**src/rtl/synth_param_loader_if.sv**
```systemverilog
// rtl/synth_param_loader_if.sv - 4-wire SPI slave link between host and synth_param_loader
interface synth_param_loader_if;
  logic SCLK;
  logic CS_N;
  logic MOSI;
  logic MISO;

  modport master (output SCLK, output CS_N, output MOSI, input MISO);
  modport slave  (input SCLK, input CS_N, input MOSI, output MISO);
endinterface

```
**src/rtl/synth_param_loader.sv**
```systemverilog
// rtl/synth_param_loader.sv - SPI-loaded shadow parameter set with atomic apply to the synthesizer
module synth_param_loader #(
  parameter int SYS_FREQ_RATIO = 4
) (
  input  logic                 CLK,
  input  logic                 RESET,
  synth_param_loader_if.slave  spi,
  output logic                 SIGN_START_GEN,
  output logic [1:0]           SIGNAL_TYPE,
  output logic [31:0]          F_CARRIER,
  output logic [9:0]           T_IMPULSE,
  output logic                 VOBULATION,
  output logic [12:0]          T_PERIOD_1,
  output logic [12:0]          T_PERIOD_2,
  output logic [12:0]          T_PERIOD_3,
  output logic [12:0]          T_PERIOD_4,
  output logic [12:0]          T_PERIOD_5,
  output logic [12:0]          T_PERIOD_6,
  output logic [12:0]          T_PERIOD_7,
  output logic [12:0]          T_PERIOD_8,
  output logic [12:0]          T_PERIOD_9,
  output logic [12:0]          T_PERIOD_10,
  output logic [4:0]           NUM_OF_IMP,
  output logic [21:0]          DEVIATION,
  output logic                 ERR
);

  if (SYS_FREQ_RATIO < 4) begin : g_ratio_check
    $error("synth_param_loader: SYS_FREQ_RATIO must be at least 4");
  end

  localparam logic [1:0] S_IDLE   = 2'd0;
  localparam logic [1:0] S_SHIFT  = 2'd1;
  localparam logic [1:0] S_COMMIT = 2'd2;

  logic [1:0]  r_sclk_s, r_cs_s, r_mosi_s;
  logic        r_sclk_d, r_cs_d;
  logic [1:0]  r_state;
  logic [5:0]  r_cnt;
  logic [39:0] r_shift;
  logic [31:0] r_rd_data;
  logic        r_miso;

  logic [31:0] r_sh_fc, r_act_fc;
  logic [9:0]  r_sh_timp, r_act_timp;
  logic [1:0]  r_sh_type, r_act_type;
  logic        r_sh_vob, r_act_vob;
  logic [4:0]  r_sh_num, r_act_num;
  logic [21:0] r_sh_dev, r_act_dev;
  logic [12:0] r_sh_period [10];
  logic [12:0] r_act_period [10];
  logic        r_ssg, r_err;

  logic        w_sclk_rise, w_sclk_fall, w_cs_fall, w_cs_rise;
  logic [5:0]  w_cnt_next;
  logic [39:0] w_shift_next;
  logic [6:0]  w_rd_addr;
  logic [31:0] w_rd_val;
  logic        w_wr;
  logic [6:0]  w_addr;
  logic [31:0] w_data;
  logic        w_valid;

  assign w_sclk_rise = r_sclk_s[1] & ~r_sclk_d;
  assign w_sclk_fall = ~r_sclk_s[1] & r_sclk_d;
  assign w_cs_fall   = ~r_cs_s[1] & r_cs_d;
  assign w_cs_rise   = r_cs_s[1] & ~r_cs_d;

  // The SCLK edge of this cycle is folded in before the frame-end check.
  always_comb begin
    w_cnt_next   = r_cnt;
    w_shift_next = r_shift;
    if (w_sclk_rise) begin
      w_shift_next = {r_shift[38:0], r_mosi_s[1]};
      if (r_cnt != 6'd41) w_cnt_next = r_cnt + 6'd1;
    end
  end

  assign w_rd_addr = {r_shift[5:0], r_mosi_s[1]};

  always_comb begin
    w_rd_val = '0;
    case (w_rd_addr)
      7'h00:   w_rd_val = r_sh_fc;
      7'h01:   w_rd_val = {22'd0, r_sh_timp};
      7'h02:   w_rd_val = {23'd0, r_sh_vob, 6'd0, r_sh_type};
      7'h03:   w_rd_val = {27'd0, r_sh_num};
      7'h04:   w_rd_val = {10'd0, r_sh_dev};
      7'h10:   w_rd_val = {30'd0, r_err, r_ssg};
      default: w_rd_val = '0;
    endcase
    for (int k = 0; k < 10; k++) begin
      if (w_rd_addr == 7'(k + 5)) w_rd_val = {19'd0, r_sh_period[k]};
    end
  end

  assign w_wr    = r_shift[39];
  assign w_addr  = r_shift[38:32];
  assign w_data  = r_shift[31:0];
  assign w_valid = (r_sh_timp != '0) && (r_sh_type != '0) && (r_sh_num != '0);

  // Sync flops reset low so a CS_N already low at release is not taken as a frame start.
  always_ff @(posedge CLK or negedge RESET) begin
    if (!RESET) begin
      r_sclk_s   <= '0;
      r_cs_s     <= '0;
      r_mosi_s   <= '0;
      r_sclk_d   <= 1'b0;
      r_cs_d     <= 1'b0;
      r_state    <= S_IDLE;
      r_cnt      <= '0;
      r_shift    <= '0;
      r_rd_data  <= '0;
      r_miso     <= 1'b0;
      r_sh_fc    <= '0;
      r_sh_timp  <= '0;
      r_sh_type  <= '0;
      r_sh_vob   <= 1'b0;
      r_sh_num   <= '0;
      r_sh_dev   <= '0;
      r_act_fc   <= '0;
      r_act_timp <= '0;
      r_act_type <= '0;
      r_act_vob  <= 1'b0;
      r_act_num  <= '0;
      r_act_dev  <= '0;
      for (int k = 0; k < 10; k++) begin
        r_sh_period[k]  <= '0;
        r_act_period[k] <= '0;
      end
      r_ssg      <= 1'b0;
      r_err      <= 1'b0;
    end else begin
      r_sclk_s <= {r_sclk_s[0], spi.SCLK};
      r_cs_s   <= {r_cs_s[0], spi.CS_N};
      r_mosi_s <= {r_mosi_s[0], spi.MOSI};
      r_sclk_d <= r_sclk_s[1];
      r_cs_d   <= r_cs_s[1];

      case (r_state)
        S_IDLE: begin
          if (w_cs_fall) begin
            r_state <= S_SHIFT;
            r_cnt   <= '0;
            r_miso  <= 1'b0;
          end
        end
        S_SHIFT: begin
          r_cnt   <= w_cnt_next;
          r_shift <= w_shift_next;
          if (w_sclk_rise && r_cnt == 6'd7) r_rd_data <= w_rd_val;
          if (w_sclk_fall) begin
            if (r_cnt >= 6'd8 && r_cnt < 6'd40) begin
              r_miso    <= r_rd_data[31];
              r_rd_data <= {r_rd_data[30:0], 1'b0};
            end else begin
              r_miso <= 1'b0;
            end
          end
          if (w_cs_rise) begin
            r_miso  <= 1'b0;
            r_state <= (w_cnt_next == 6'd40) ? S_COMMIT : S_IDLE;
          end
        end
        S_COMMIT: begin
          r_state <= S_IDLE;
          if (w_wr) begin
            case (w_addr)
              7'h00: r_sh_fc   <= w_data;
              7'h01: r_sh_timp <= w_data[9:0];
              7'h02: begin
                r_sh_type <= w_data[1:0];
                r_sh_vob  <= w_data[8];
              end
              7'h03: r_sh_num  <= w_data[4:0];
              7'h04: r_sh_dev  <= w_data[21:0];
              7'h0F: begin
                if (w_data[2]) r_err <= 1'b0;
                if (w_data[1]) begin
                  r_ssg <= 1'b0;
                end else if (w_data[0]) begin
                  if (w_valid) begin
                    r_act_fc   <= r_sh_fc;
                    r_act_timp <= r_sh_timp;
                    r_act_type <= r_sh_type;
                    r_act_vob  <= r_sh_vob;
                    r_act_num  <= r_sh_num;
                    r_act_dev  <= r_sh_dev;
                    r_act_period <= r_sh_period;
                    r_ssg      <= 1'b1;
                  end else begin
                    r_err <= 1'b1;
                  end
                end
              end
              default: ;
            endcase
            for (int k = 0; k < 10; k++) begin
              if (w_addr == 7'(k + 5)) r_sh_period[k] <= w_data[12:0];
            end
          end
        end
        default: r_state <= S_IDLE;
      endcase
    end
  end

  assign spi.MISO       = r_miso & ~spi.CS_N;
  assign SIGN_START_GEN = r_ssg;
  assign ERR            = r_err;
  assign SIGNAL_TYPE    = r_act_type;
  assign F_CARRIER      = r_act_fc;
  assign T_IMPULSE      = r_act_timp;
  assign VOBULATION     = r_act_vob;
  assign NUM_OF_IMP     = r_act_num;
  assign DEVIATION      = r_act_dev;
  assign T_PERIOD_1     = r_act_period[0];
  assign T_PERIOD_2     = r_act_period[1];
  assign T_PERIOD_3     = r_act_period[2];
  assign T_PERIOD_4     = r_act_period[3];
  assign T_PERIOD_5     = r_act_period[4];
  assign T_PERIOD_6     = r_act_period[5];
  assign T_PERIOD_7     = r_act_period[6];
  assign T_PERIOD_8     = r_act_period[7];
  assign T_PERIOD_9     = r_act_period[8];
  assign T_PERIOD_10    = r_act_period[9];

endmodule
```
**src/flat_wrapper.sv**
```systemverilog
// flat-port wrapper written by rule: the top's interface ports become plain ports
module synth_param_loader_flat 
#(
  parameter int SYS_FREQ_RATIO = 4
)
  (CLK, RESET, SIGN_START_GEN, SIGNAL_TYPE, F_CARRIER, T_IMPULSE, VOBULATION, T_PERIOD_1, T_PERIOD_2, T_PERIOD_3, T_PERIOD_4, T_PERIOD_5, T_PERIOD_6, T_PERIOD_7, T_PERIOD_8, T_PERIOD_9, T_PERIOD_10, NUM_OF_IMP, DEVIATION, ERR, spi_SCLK, spi_CS_N, spi_MOSI, spi_MISO);
  synth_param_loader_if spi_i ();
  input  logic CLK;
  input  logic RESET;
  output logic SIGN_START_GEN;
  output logic [1:0] SIGNAL_TYPE;
  output logic [31:0] F_CARRIER;
  output logic [9:0] T_IMPULSE;
  output logic VOBULATION;
  output logic [12:0] T_PERIOD_1;
  output logic [12:0] T_PERIOD_2;
  output logic [12:0] T_PERIOD_3;
  output logic [12:0] T_PERIOD_4;
  output logic [12:0] T_PERIOD_5;
  output logic [12:0] T_PERIOD_6;
  output logic [12:0] T_PERIOD_7;
  output logic [12:0] T_PERIOD_8;
  output logic [12:0] T_PERIOD_9;
  output logic [12:0] T_PERIOD_10;
  output logic [4:0] NUM_OF_IMP;
  output logic [21:0] DEVIATION;
  output logic ERR;
  input wire logic [$bits(spi_i.SCLK)-1:0] spi_SCLK;
  input wire logic [$bits(spi_i.CS_N)-1:0] spi_CS_N;
  input wire logic [$bits(spi_i.MOSI)-1:0] spi_MOSI;
  output wire logic [$bits(spi_i.MISO)-1:0] spi_MISO;
  assign spi_i.SCLK = spi_SCLK;
  assign spi_i.CS_N = spi_CS_N;
  assign spi_i.MOSI = spi_MOSI;
  assign spi_MISO = spi_i.MISO;
  synth_param_loader #(.SYS_FREQ_RATIO(SYS_FREQ_RATIO)) u_core (.CLK(CLK), .RESET(RESET), .spi(spi_i), .SIGN_START_GEN(SIGN_START_GEN), .SIGNAL_TYPE(SIGNAL_TYPE), .F_CARRIER(F_CARRIER), .T_IMPULSE(T_IMPULSE), .VOBULATION(VOBULATION), .T_PERIOD_1(T_PERIOD_1), .T_PERIOD_2(T_PERIOD_2), .T_PERIOD_3(T_PERIOD_3), .T_PERIOD_4(T_PERIOD_4), .T_PERIOD_5(T_PERIOD_5), .T_PERIOD_6(T_PERIOD_6), .T_PERIOD_7(T_PERIOD_7), .T_PERIOD_8(T_PERIOD_8), .T_PERIOD_9(T_PERIOD_9), .T_PERIOD_10(T_PERIOD_10), .NUM_OF_IMP(NUM_OF_IMP), .DEVIATION(DEVIATION), .ERR(ERR));
endmodule
```
**config.mk**
```make
export PLATFORM = asap7
export DESIGN_NAME = synth_param_loader_flat
export DESIGN_NICKNAME = d
export VERILOG_FILES = /design/src/rtl/synth_param_loader_if.sv /design/src/rtl/synth_param_loader.sv /design/src/flat_wrapper.sv
export SDC_FILE = /design/constraint.sdc
export NUM_CORES = 1
export LEC_CHECK = 0
export ABC_AREA = 1
export BUFFER_PORTS_ARGS = -buffer_cell BUFx2_ASAP7_75t_R
export CAP_MARGIN = 25
export CORE_ASPECT_RATIO = 1.4
export CORE_UTILIZATION = 55
export CORNER = BC
export DETAILED_ROUTE_END_ITERATION = 6
export PLACE_DENSITY = 0.83
export SLEW_MARGIN = 20
export SYNTH_ARGS = -nofsm -noshare
export SYNTH_HDL_FRONTEND = slang
export SYNTH_SLANG_ARGS = --single-unit
```
**constraint.sdc**
```tcl
# times in ps, capacitances in fF
create_clock -name CLK -period 230 [get_ports CLK]
set_clock_uncertainty 5 [all_clocks]
set_input_delay 23 -clock CLK [delete_from_list [all_inputs] [get_ports CLK]]
set_output_delay 23 -clock CLK [all_outputs]
set_load 0.5 [all_outputs]
```
==> reports/results.ini, run 1 <==
[worst_setup_path]
path_class = reg -> reg
r2r-start = u_core.r_shift[36]
required_ps = 280
startpoint_type = flip-flop
cp_slowest_cell = DFFASRHQNx1
critPathTopFamily = simple AND/OR/NAND/NOR gates
path_cells = AND3x2, AND3x4, INVx2, OR4x1, NOR2x2, BUFx12f, BUFx6f, NAND2x1, OAI21x1
crit_path_end_kind = flip-flop
crit_start = u_core.r_shift[36]
arrival_ps = 293
critical_path.max_fanout = 11
cp_num_buf_inv = 3
critPathMaxStageDelay_ps = 45

[power_and_ir_drop]
p_leak_nw = 213
vdd_drop_max_mv = 12.6
power_density_nw_per_um2 = 15000

[timing]
timing.final.ws_setup_ps = -12.5
setup_viol = 198
setup_tns_ps = -1151
finalCritPeriodShare_pct = 105
slew_headroom_pct = 61.9
worst_pin_slew_ps = 122
max_freq_mhz = 4120
slew_violations = 0
period_needed_ps = 243
rsz0062_at_grt = yes
hold_viol = 0

[yosys]
synth-xor-area-share_pct = 0.275
synth_simple_gate_area_share_pct = 17.3
synth_compound_area_share_pct = 19.9
ys_ff_latch = 495
postSynthAreaPerCell_um2 = 0.145
synth_warnings = 1
synth_comb_area_leader = compound AO/OA/AOI/OAI gates
synth_top_area_share_pct = 53.6
yosys.area_share.adder_pct = 0
yosysUniqueCellTypes = 36
synth_area_um2 = 350
syn_inst = 2413
ys.flop_type = DFFASRHQNx1
async_flop_share_pct = 100
synth_top_area_cell = DFFASRHQNx1
synth_common_cells = DFFASRHQNx1 (495), INVx1 (478), NOR2x1 (297), NAND2x1 (284), AO21x1 (269)
synth_area_leaders = DFFASRHQNx1 (54%), NOR2x1 (7.4%), OAI21x1 (7.4%)
synth.most_common_cell = DFFASRHQNx1
synth_seq_area_share_pct = 53.6

[routing]
routedWlPerCell_um = 2.49
routed_wl_mm = 8.72
drc = 0
wl_m4_mm = 1.15
antenna_left = 0
dr.pass1.iters = 4
wl_m3_mm = 4.72
wl_m2_mm = 2.39
via_per_inst = 7.12
vias = 24927
drtIter0Drc = 659

[floorplan]
die_x_um = 23.3
design.core.area_um2 = 632
die_h_um = 31.8
die-area_um2 = 743
initial_core_util_pct = 55.4
ios = 210
fp-row-count = 110

[global_routing]
grtUsageTotal_pct = 13.8
grt_pass1_wl_mm = 12.8
grt_pass1_vias = 22557
grt_use_m2_pct = 28.7
grt_max_degree = 74
grt.busiest_layer = M3
grt_use_m4_pct = 3.00
gr-total-overflow = 0
grt_use_m3_pct = 31.3

[finish]
fin_nets = 3269
num_antenna_cells = 0
drive_gt1_share_pct = 18.5
area.growth.synth_to_final_pct = 20.8
finalNonFillerCells = 3502

[clocking]
htree_levels = 1
cts_buffers = 24
clock_latency_ps = 76
ctsRootBufferMaster = BUFx8
cts.path.max_buffers = 3
cts_tree = built
cts_sinks = 495
clkTransAtPathRegs_ps = 17

[run]
maxCapViolCount = 0

[placement]
dpl.cell_count = 3411
routabilityCongestion = 0.664
port_buffers = 209
hpwl_mm = 6.65

[status]
violations = negative setup slack
status = complete, but fails checks

[worst_hold_path]
hold_path.class = in -> async

==> power by group <==
part | leakage, nW | switching (W) | internal, W | total, W
Clock | 9.76 | 0.00116 | 0.00112 | 0.00228
Sequential | 49.9 | 0.000213 | 0.00214 | 0.00235
Combinational | 154 | 0.00111 | 0.000616 | 0.00172
Total | 213 | 0.00248 | 0.00388 | 0.00635
==> registers in the layout, indices dropped and copies added, names as in the netlist, 13 cells and up <==
signal,cells
u_core.T_PERIOD_4,13
u_core.DEVIATION,22
u_core.r_sh_fc,32
u_core.T_PERIOD_2,13
u_core.T_PERIOD_10,13
u_core.F_CARRIER,32
u_core.T_PERIOD_1,13
u_core.r_shift,40
u_core.T_PERIOD_8,13
u_core.T_PERIOD_9,13
u_core.T_PERIOD_3,13
u_core.r_sh_period,130
u_core.T_PERIOD_5,13
u_core.T_PERIOD_7,13
u_core.r_sh_dev,22
u_core.T_PERIOD_6,13
u_core.r_rd_data,32
==> stage by stage <==
step / setup WS, ps / hold WS, ps / cell area, um^2 / power (W) / utilization (%)
finish: -12.5 / 1.03 / 423 / 0.00635 / 66.9
global route: -14.6 / 2.75 / 423 / 0.00648 / 66.9
CTS: -3.37 / 0.416 / 417 / 0.00627 / 66.0
detailed placement: -1.71 / 19.1 / 405 / 0.00401 / 64.0
global placement: -1.12 / 19.2 / 405 / 0.00398 / 64.0
floorplan: -2.13 / 1.10 / 373 / 0.00351 / -
==> tightest hold or removal path, stage by stage <==
cell	delay, ps
BUFx2	10
BUFx2	12
BUFx8	18
BUFx6f	29
==> cell type report <==
cell class	count	area, um^2
fill	2905	209
sequential	495	188
multi-input combinational	1309	132
timing repair buffer	456	42.7
tie	495	21.7
inverter	483	21.3
clock buffer	32	8.86
tap	220	6.42
clock inverter	12	1.60
==> layer usage <==
layer	up-vias	part of all wire [%]
M5	12	4.9
M6	8	0.080
M4	310	13
M1	8685	-
M2	13655	27
M7	-	0.31
M3	2257	54
==> timing repair <==
action,4_1_cts,5_1_grt
resized for setup,9,59
cloned,1,6
endpoints found under the hold margin,436,0
hold buffers,21,0
setup endpoints to repair,98,247
pin swaps,0,12
setup buffers,1,18
==> kinds of logic (layout without fill, tap and decap cells) <==
logic type	after synthesis	count (layout)
DFF	495	495
AOI/OAI and AO/OA	642	642
other	1	495
xor gates and xnor gates	6	6
and+or+nand+nor	660	661
buffers and inverters	609	983
==> placed cells by master, fill, tap and decap left out, drive strengths merged, types with 3 or more instances in the layout <==
cell type / Yosys / routed
AND2: 24 / 24
AND3: 12 / 12
AND4: 3 / 3
AND5: 4 / 4
AO21: 269 / 269
AO22: 18 / 18
AO32: 15 / 15
AOI21: 17 / 17
AOI211: 10 / 10
AOI22: 20 / 20
AOI221: 5 / 5
BUF: 126 / 488
DFFASRHQN: 495 / 495
INV: 483 / 493
NAND2: 288 / 288
NAND3: 20 / 20
NOR2: 300 / 301
NOR3: 3 / 3
OA21: 26 / 26
OA22: 11 / 11
OAI21: 222 / 222
OAI22: 29 / 29
OR4: 3 / 3
TIEHI: 1 / 495
XOR2: 5 / 5
==> worst paths after layout <==
kind                                          end  slack [ps]  depth (start not counted)
setup / recovery             u_core.F_CARRIER[31]         -13                          9
hold / removal             u_core.r_sh_period[33]           1                          4
setup reg to reg             u_core.F_CARRIER[31]         -13                          9
hold reg to reg                u_core.r_mosi_s[1]          24                          1
max in group asynchronous   u_core.T_PERIOD_10[1]         118                          5
min in group CLK               u_core.r_sclk_s[0]          10                          7
Power figures use the tool's default switching activity.
==> run 2: changes to the inputs <==
==> constraint.sdc (replaced) <==
# times in ps, capacitances in fF
create_clock -name CLK -period 230 [get_ports CLK]
set_clock_uncertainty 5 [all_clocks]
set_input_delay 46 -clock CLK [delete_from_list [all_inputs] [get_ports CLK]]
set_output_delay 46 -clock CLK [all_outputs]
set_load 0.5 [all_outputs]
==> reports/results.ini, run 2 (same netlist as run 1, synthesis figures left out) <==
[global_routing]
grt_max_degree = 74
grtUsageTotal_pct = 14.0
grt_use_m4_pct = 2.62
grt_pass1_vias = 22716
grt_use_m2_pct = 29.5
grt.busiest_layer = M3
grt_pass1_wl_mm = 12.9
grt_use_m3_pct = 31.5
gr-total-overflow = 0

[timing]
max_freq_mhz = 4120
slew_headroom_pct = 59.9
period_needed_ps = 242
hold_ws_ps = 8.45
rsz0062_at_grt = yes
finalCritPeriodShare_pct = 105
worst_pin_slew_ps = 128
hold_viol = 0
slew_violations = 0
timing.final.ws_setup_ps = -12.5
setup_viol = 186

[routing]
via_per_inst = 7.16
dr.pass1.iters = 4
routedWlPerCell_um = 2.51
drtIter0Drc = 680
vias = 24980
drc = 0
routed_wl_mm = 8.74
antenna_left = 0

[worst_setup_path]
critical_path.max_fanout = 17
path_class = reg -> reg
crit_path_end_kind = flip-flop
startpoint_type = flip-flop
arrival_ps = 293
required_ps = 281

[clocking]
ctsRootBufferMaster = BUFx8
cts.path.max_buffers = 3
htree_levels = 1
cts_buffers = 24
cts_tree = built
clkTransAtPathRegs_ps = 19
clock_latency_ps = 77
cts_sinks = 495

[floorplan]
die_h_um = 31.8
die_x_um = 23.3
design.core.area_um2 = 632
fp-row-count = 110
initial_core_util_pct = 55.4
die-area_um2 = 743
ios = 210

[placement]
dpl.cell_count = 3418
port_buffers = 209
hpwl_mm = 6.70
routabilityCongestion = 0.661

[finish]
top_regs = u_core.r_sh_period: 130 flops, u_core.r_shift: 40 flops
fin_nets = 3255
largest_reg_flops = 130
top_register = u_core.r_sh_period
finalNonFillerCells = 3488
drive_gt1_share_pct = 17.7
area.growth.synth_to_final_pct = 20.0
num_antenna_cells = 0
most-common-layout-cells = DFFASRHQNx1 (495), TIEHIx1 (495), INVx1 (474), NOR2x1 (297), NAND2x1 (281)

[worst_hold_path]
hold_path.class = in -> async

[power_and_ir_drop]
vdd_drop_max_mv = 12.6
power_density_nw_per_um2 = 15100
power.total_w = 0.00634
p_leak_nw = 210

[status]
status = complete, but fails checks
violations = negative setup slack

[run]
maxCapViolCount = 0

-- run 2: cell count changes in the layout (fill, tap and decap cells not counted), sizes merged --
cell	delta
CKINVDC	+1
BUF	-12
INV	-3
-- run 2: where the power goes --
part           internal (W)  switching [W]
Clock               0.00115        0.00115
Combinational      0.000606        0.00108
Sequential          0.00214       0.000213
-- run 2: path summary, 6_finish.rpt --
kind                                          end  slack [ps]  cells after the start           startpoint
max                           u_core.DEVIATION[4]         -12                      8  u_core.r_sh_timp[4]
min                        u_core.r_sh_period[71]           8                      3                RESET
max reg2reg                   u_core.DEVIATION[4]         -12                      8  u_core.r_sh_timp[4]
min reg2reg                    u_core.r_sclk_s[1]          26                      1   u_core.r_sclk_s[0]
max in group asynchronous  u_core.r_sh_period[11]         156                      3                RESET
min in group CLK               u_core.r_mosi_s[0]          13                      5             spi_MOSI
-- run 2: worst max-delay path, stage by stage (launching register included) --
cell	delay (ps)
DFFASRHQNx1	46
AND4x1	26
AND3x1	18
AO21x1	21
NOR2x2	18
BUFx6f	20
BUFx12f	25
BUFx6f	18
OAI21x1	9
-- run 2: per-stage QoR --
stage               setup TNS [ps]  setup slack (ps)  utilization, %  area [um^2]
floorplan                    -2.35             -2.13               -          373
global placement             -33.1             -3.43            64.2          406
detailed placement           -48.0             -4.19            64.2          406
CTS                          -49.2             -2.84            66.2          418
global route                 -2508             -16.3            66.5          420
finish                       -1269             -12.5            66.5          420
-- run 2: what timing repair did --
action | CTS | global route
pin swaps | 2 | 0
hold buffers | 14 | 0
gates resized for setup | 10 | 26
hold endpoints to repair | 26 | 0
endpoints found under the setup margin | 95 | 229
gates cloned | 1 | 3
setup buffers | 3 | 5
-- run 2: layout make-up --
| cell class | count | area [um^2] |
|---|---|---|
| Fill cell | 2888 | 212 |
| Sequential cell | 495 | 188 |
| Multi-Input combinational cell | 1309 | 131 |
| Timing Repair Buffer | 442 | 41.0 |
| Tie cell | 495 | 21.7 |
| Inverter | 483 | 21.3 |
| Clock buffer | 34 | 9.13 |
| Tap cell | 220 | 6.42 |
| Clock inverter | 10 | 1.53 |
-- run 2: metal layers --
metal | share of wire, % | vias up | routed length (um)
M1 | - | 8659 | -
M2 | 27 | 13721 | 2390
M3 | 54 | 2289 | 4730
M4 | 13 | 307 | 1170
M5 | 5.1 | 2 | 448
M6 | 0 | 2 | 0
M7 | 0.057 | - | 5
==> run 3: changes to the inputs <==
--- a/config.mk
+++ b/config.mk
@@ -12,6 +12,7 @@
 export CORE_UTILIZATION = 55
 export CORNER = BC
 export DETAILED_ROUTE_END_ITERATION = 6
+export GPL_TIMING_DRIVEN = 0
 export PLACE_DENSITY = 0.83
 export SLEW_MARGIN = 20
 export SYNTH_ARGS = -nofsm -noshare
==> constraint.sdc (replaced) <==
# times in ps, capacitances in fF
create_clock -name CLK -period 230 [get_ports CLK]
set_clock_uncertainty 5 [all_clocks]
set_input_delay 0 -clock CLK [delete_from_list [all_inputs] [get_ports CLK]]
set_output_delay 0 -clock CLK [all_outputs]
set_load 0.5 [all_outputs]
==> reports/results.ini, run 3 (same netlist as run 1, synthesis figures left out) <==
[status]
status = complete, but fails checks
violations = negative setup slack

[clocking]
cts_tree = built
htree_levels = 1
cts.path.max_buffers = 3
ctsRootBufferMaster = BUFx8
cts_sinks = 495
cts_buffers = 23
clkTransAtPathRegs_ps = 22
clock_latency_ps = 77

[worst_setup_path]
critPathTopFamily = simple AND/OR/NAND/NOR gates
crit_path_end_kind = flip-flop
crit_start = u_core.r_shift[36]
cp_num_buf_inv = 5
rrSetupSlack_ps = -31
required_ps = 282
critPathMaxStageDelay_ps = 47
r2r_cells = 11
path_cells = AND3x4, AND3x4, INVx3, OR4x1, NOR2x2, BUFx6f, BUFx12f, BUFx12f, BUFx12f, NAND2x2, OAI21x1
cp_slowest_cell = DFFASRHQNx1
crit_cells = 11
startpoint_type = flip-flop
arrival_ps = 314
path_class = reg -> reg
cpMostUsedCell = BUFx12f
critical_path.max_fanout = 7
r2r-start = u_core.r_shift[36]

[worst_hold_path]
hold_path.class = in -> async

[routing]
routedWlPerCell_um = 2.66
antenna_left = 0
dr.pass1.iters = 5
wl_m3_mm = 4.87
wl_m4_mm = 1.30
drtIter0Drc = 776
via_per_inst = 7.31
drc = 0
vias = 25635
routed_wl_mm = 9.33
wl_m2_mm = 2.51

[timing]
finalCritPeriodShare_pct = 114
rsz0062_at_grt = yes
max_freq_mhz = 3830
slew_headroom_pct = 16.1
worst_pin_slew_ps = 269
slew_violations = 0
hold_viol = 0
setup_tns_ps = -5596
setup_viol = 350
timing.final.ws_setup_ps = -31.3
hold_ws_ps = 0.617
period_needed_ps = 261

[power_and_ir_drop]
power_density_nw_per_um2 = 14700
p_clk_share_pct = 34.5
power.total_w = 0.00629
power.switching_w = 0.00253
p_comb_share_pct = 28.8
pwr-share-seq_pct = 36.7
p_leak_nw = 221
switching_share_pct = 40.2
vdd_drop_max_mv = 10.2
internal-power_w = 0.00376

[finish]
multi_input_area_um2 = 135
top_regs = u_core.r_sh_period: 130 flops, u_core.r_shift: 40 flops
top_register = u_core.r_sh_period
final-seq-area_um2 = 188
area.growth.synth_to_final_pct = 22.5
largest_reg_flops = 130
design_area_um2 = 429
most-common-layout-cells = DFFASRHQNx1 (495), TIEHIx1 (495), INVx1 (467), BUFx2 (296), NOR2x1 (290)
drive_gt1_share_pct = 20.0
num_antenna_cells = 0
finalNonFillerCells = 3508
fillCellCount = 2937
fin_nets = 3278

[global_routing]
grt_pass1_wl_mm = 13.6
grtUsageTotal_pct = 15.0
gr-total-overflow = 0
grt_max_degree = 106
grt_pass1_vias = 23078

[run]
maxCapViolCount = 0

[floorplan]
die_x_um = 23.3
die-area_um2 = 743
die_h_um = 31.8
design.core.area_um2 = 632
ios = 210
initial_core_util_pct = 55.4
fp-row-count = 110

[placement]
hpwl_mm = 6.98
routabilityCongestion = 0.669
port_buffers = 209
dpl_cell_area_um2 = 396
dpl.cell_count = 3341

[run 3: changes by cell type in the layout (fill, tap and decap cells not counted), moves of 9 or more]
cell / change
BUFx12f: +33
BUFx6f: -28
BUFx3: -64
NAND2x2: +33
NAND2x1: -33
BUFx2: +72
BUFx4f: +9
[run 3: worst paths after layout]
kind                                         end
setup / recovery             u_core.DEVIATION[1]
hold / removal              u_core.F_CARRIER[29]
setup reg to reg             u_core.DEVIATION[1]
hold reg to reg               u_core.r_sclk_s[1]
max in group asynchronous  u_core.SIGNAL_TYPE[1]
min in group CLK                u_core.r_cs_s[0]
[run 3: power groups by stage]
stage | combinational [W] | clock, W | sequential, W
3_3_place_gp | 0.00143 | 0 | 0.00238
3_5_place_dp | 0.00146 | 0 | 0.00237
6_report | 0.00181 | 0.00217 | 0.00231
4_1_cts | 0.00175 | 0.00215 | 0.00231
5_1_grt | 0.00184 | 0.00223 | 0.00231
2_1_floorplan | 0.00117 | 0 | 0.00235
[run 3: final cells by class]
| cell class | instances | share of cell area [%] |
|---|---|---|
| Multi-Input combinational cell | 1308 | 31.5 |
| Sequential cell | 495 | 43.8 |
| Inverter | 483 | 5.01 |
| Clock inverter | 10 | 0.272 |
| Tap cell | 220 | 1.50 |
| Timing Repair Buffer | 343 | 7.21 |
| Buffer | 124 | 3.78 |
| Clock buffer | 30 | 1.91 |
| Tie cell | 495 | 5.05 |
[run 3: routing by layer]
metal	GRT usage (%)	vias up	part of all wire [%]
M1	-	8696	-
M2	31.1	14012	27
M3	32.3	2561	52
M4	3.35	361	14
M5	6.66	3	6.9
M6	0	2	0.011
M7	0.0527	-	0.032
[run 3: what timing repair did]
action | in CTS | in global routing
setup buffers | 73 | 12
pin swaps | 11 | 7
cloned | 11 | 6
hold buffers | 27 | 0
resized for setup | 186 | 51
endpoints found under the setup margin | 471 | 390
endpoints found under the hold margin | 223 | 0
[run 3: stage by stage]
stage / utilization (%) / worst slack [ps]
after floorplan: - / -2.13
after global placement: 62.4 / -426
after detailed placement: 62.7 / -46.7
after CTS: 67.2 / -19.3
after global routing: 67.8 / -29.5
final: 67.8 / -31.3
[run 3: worst min-delay path: stages]
cell and delay [ps]:
BUFx2 10, BUFx2 11, BUFx2 12, BUFx8 15
BUFx2 63
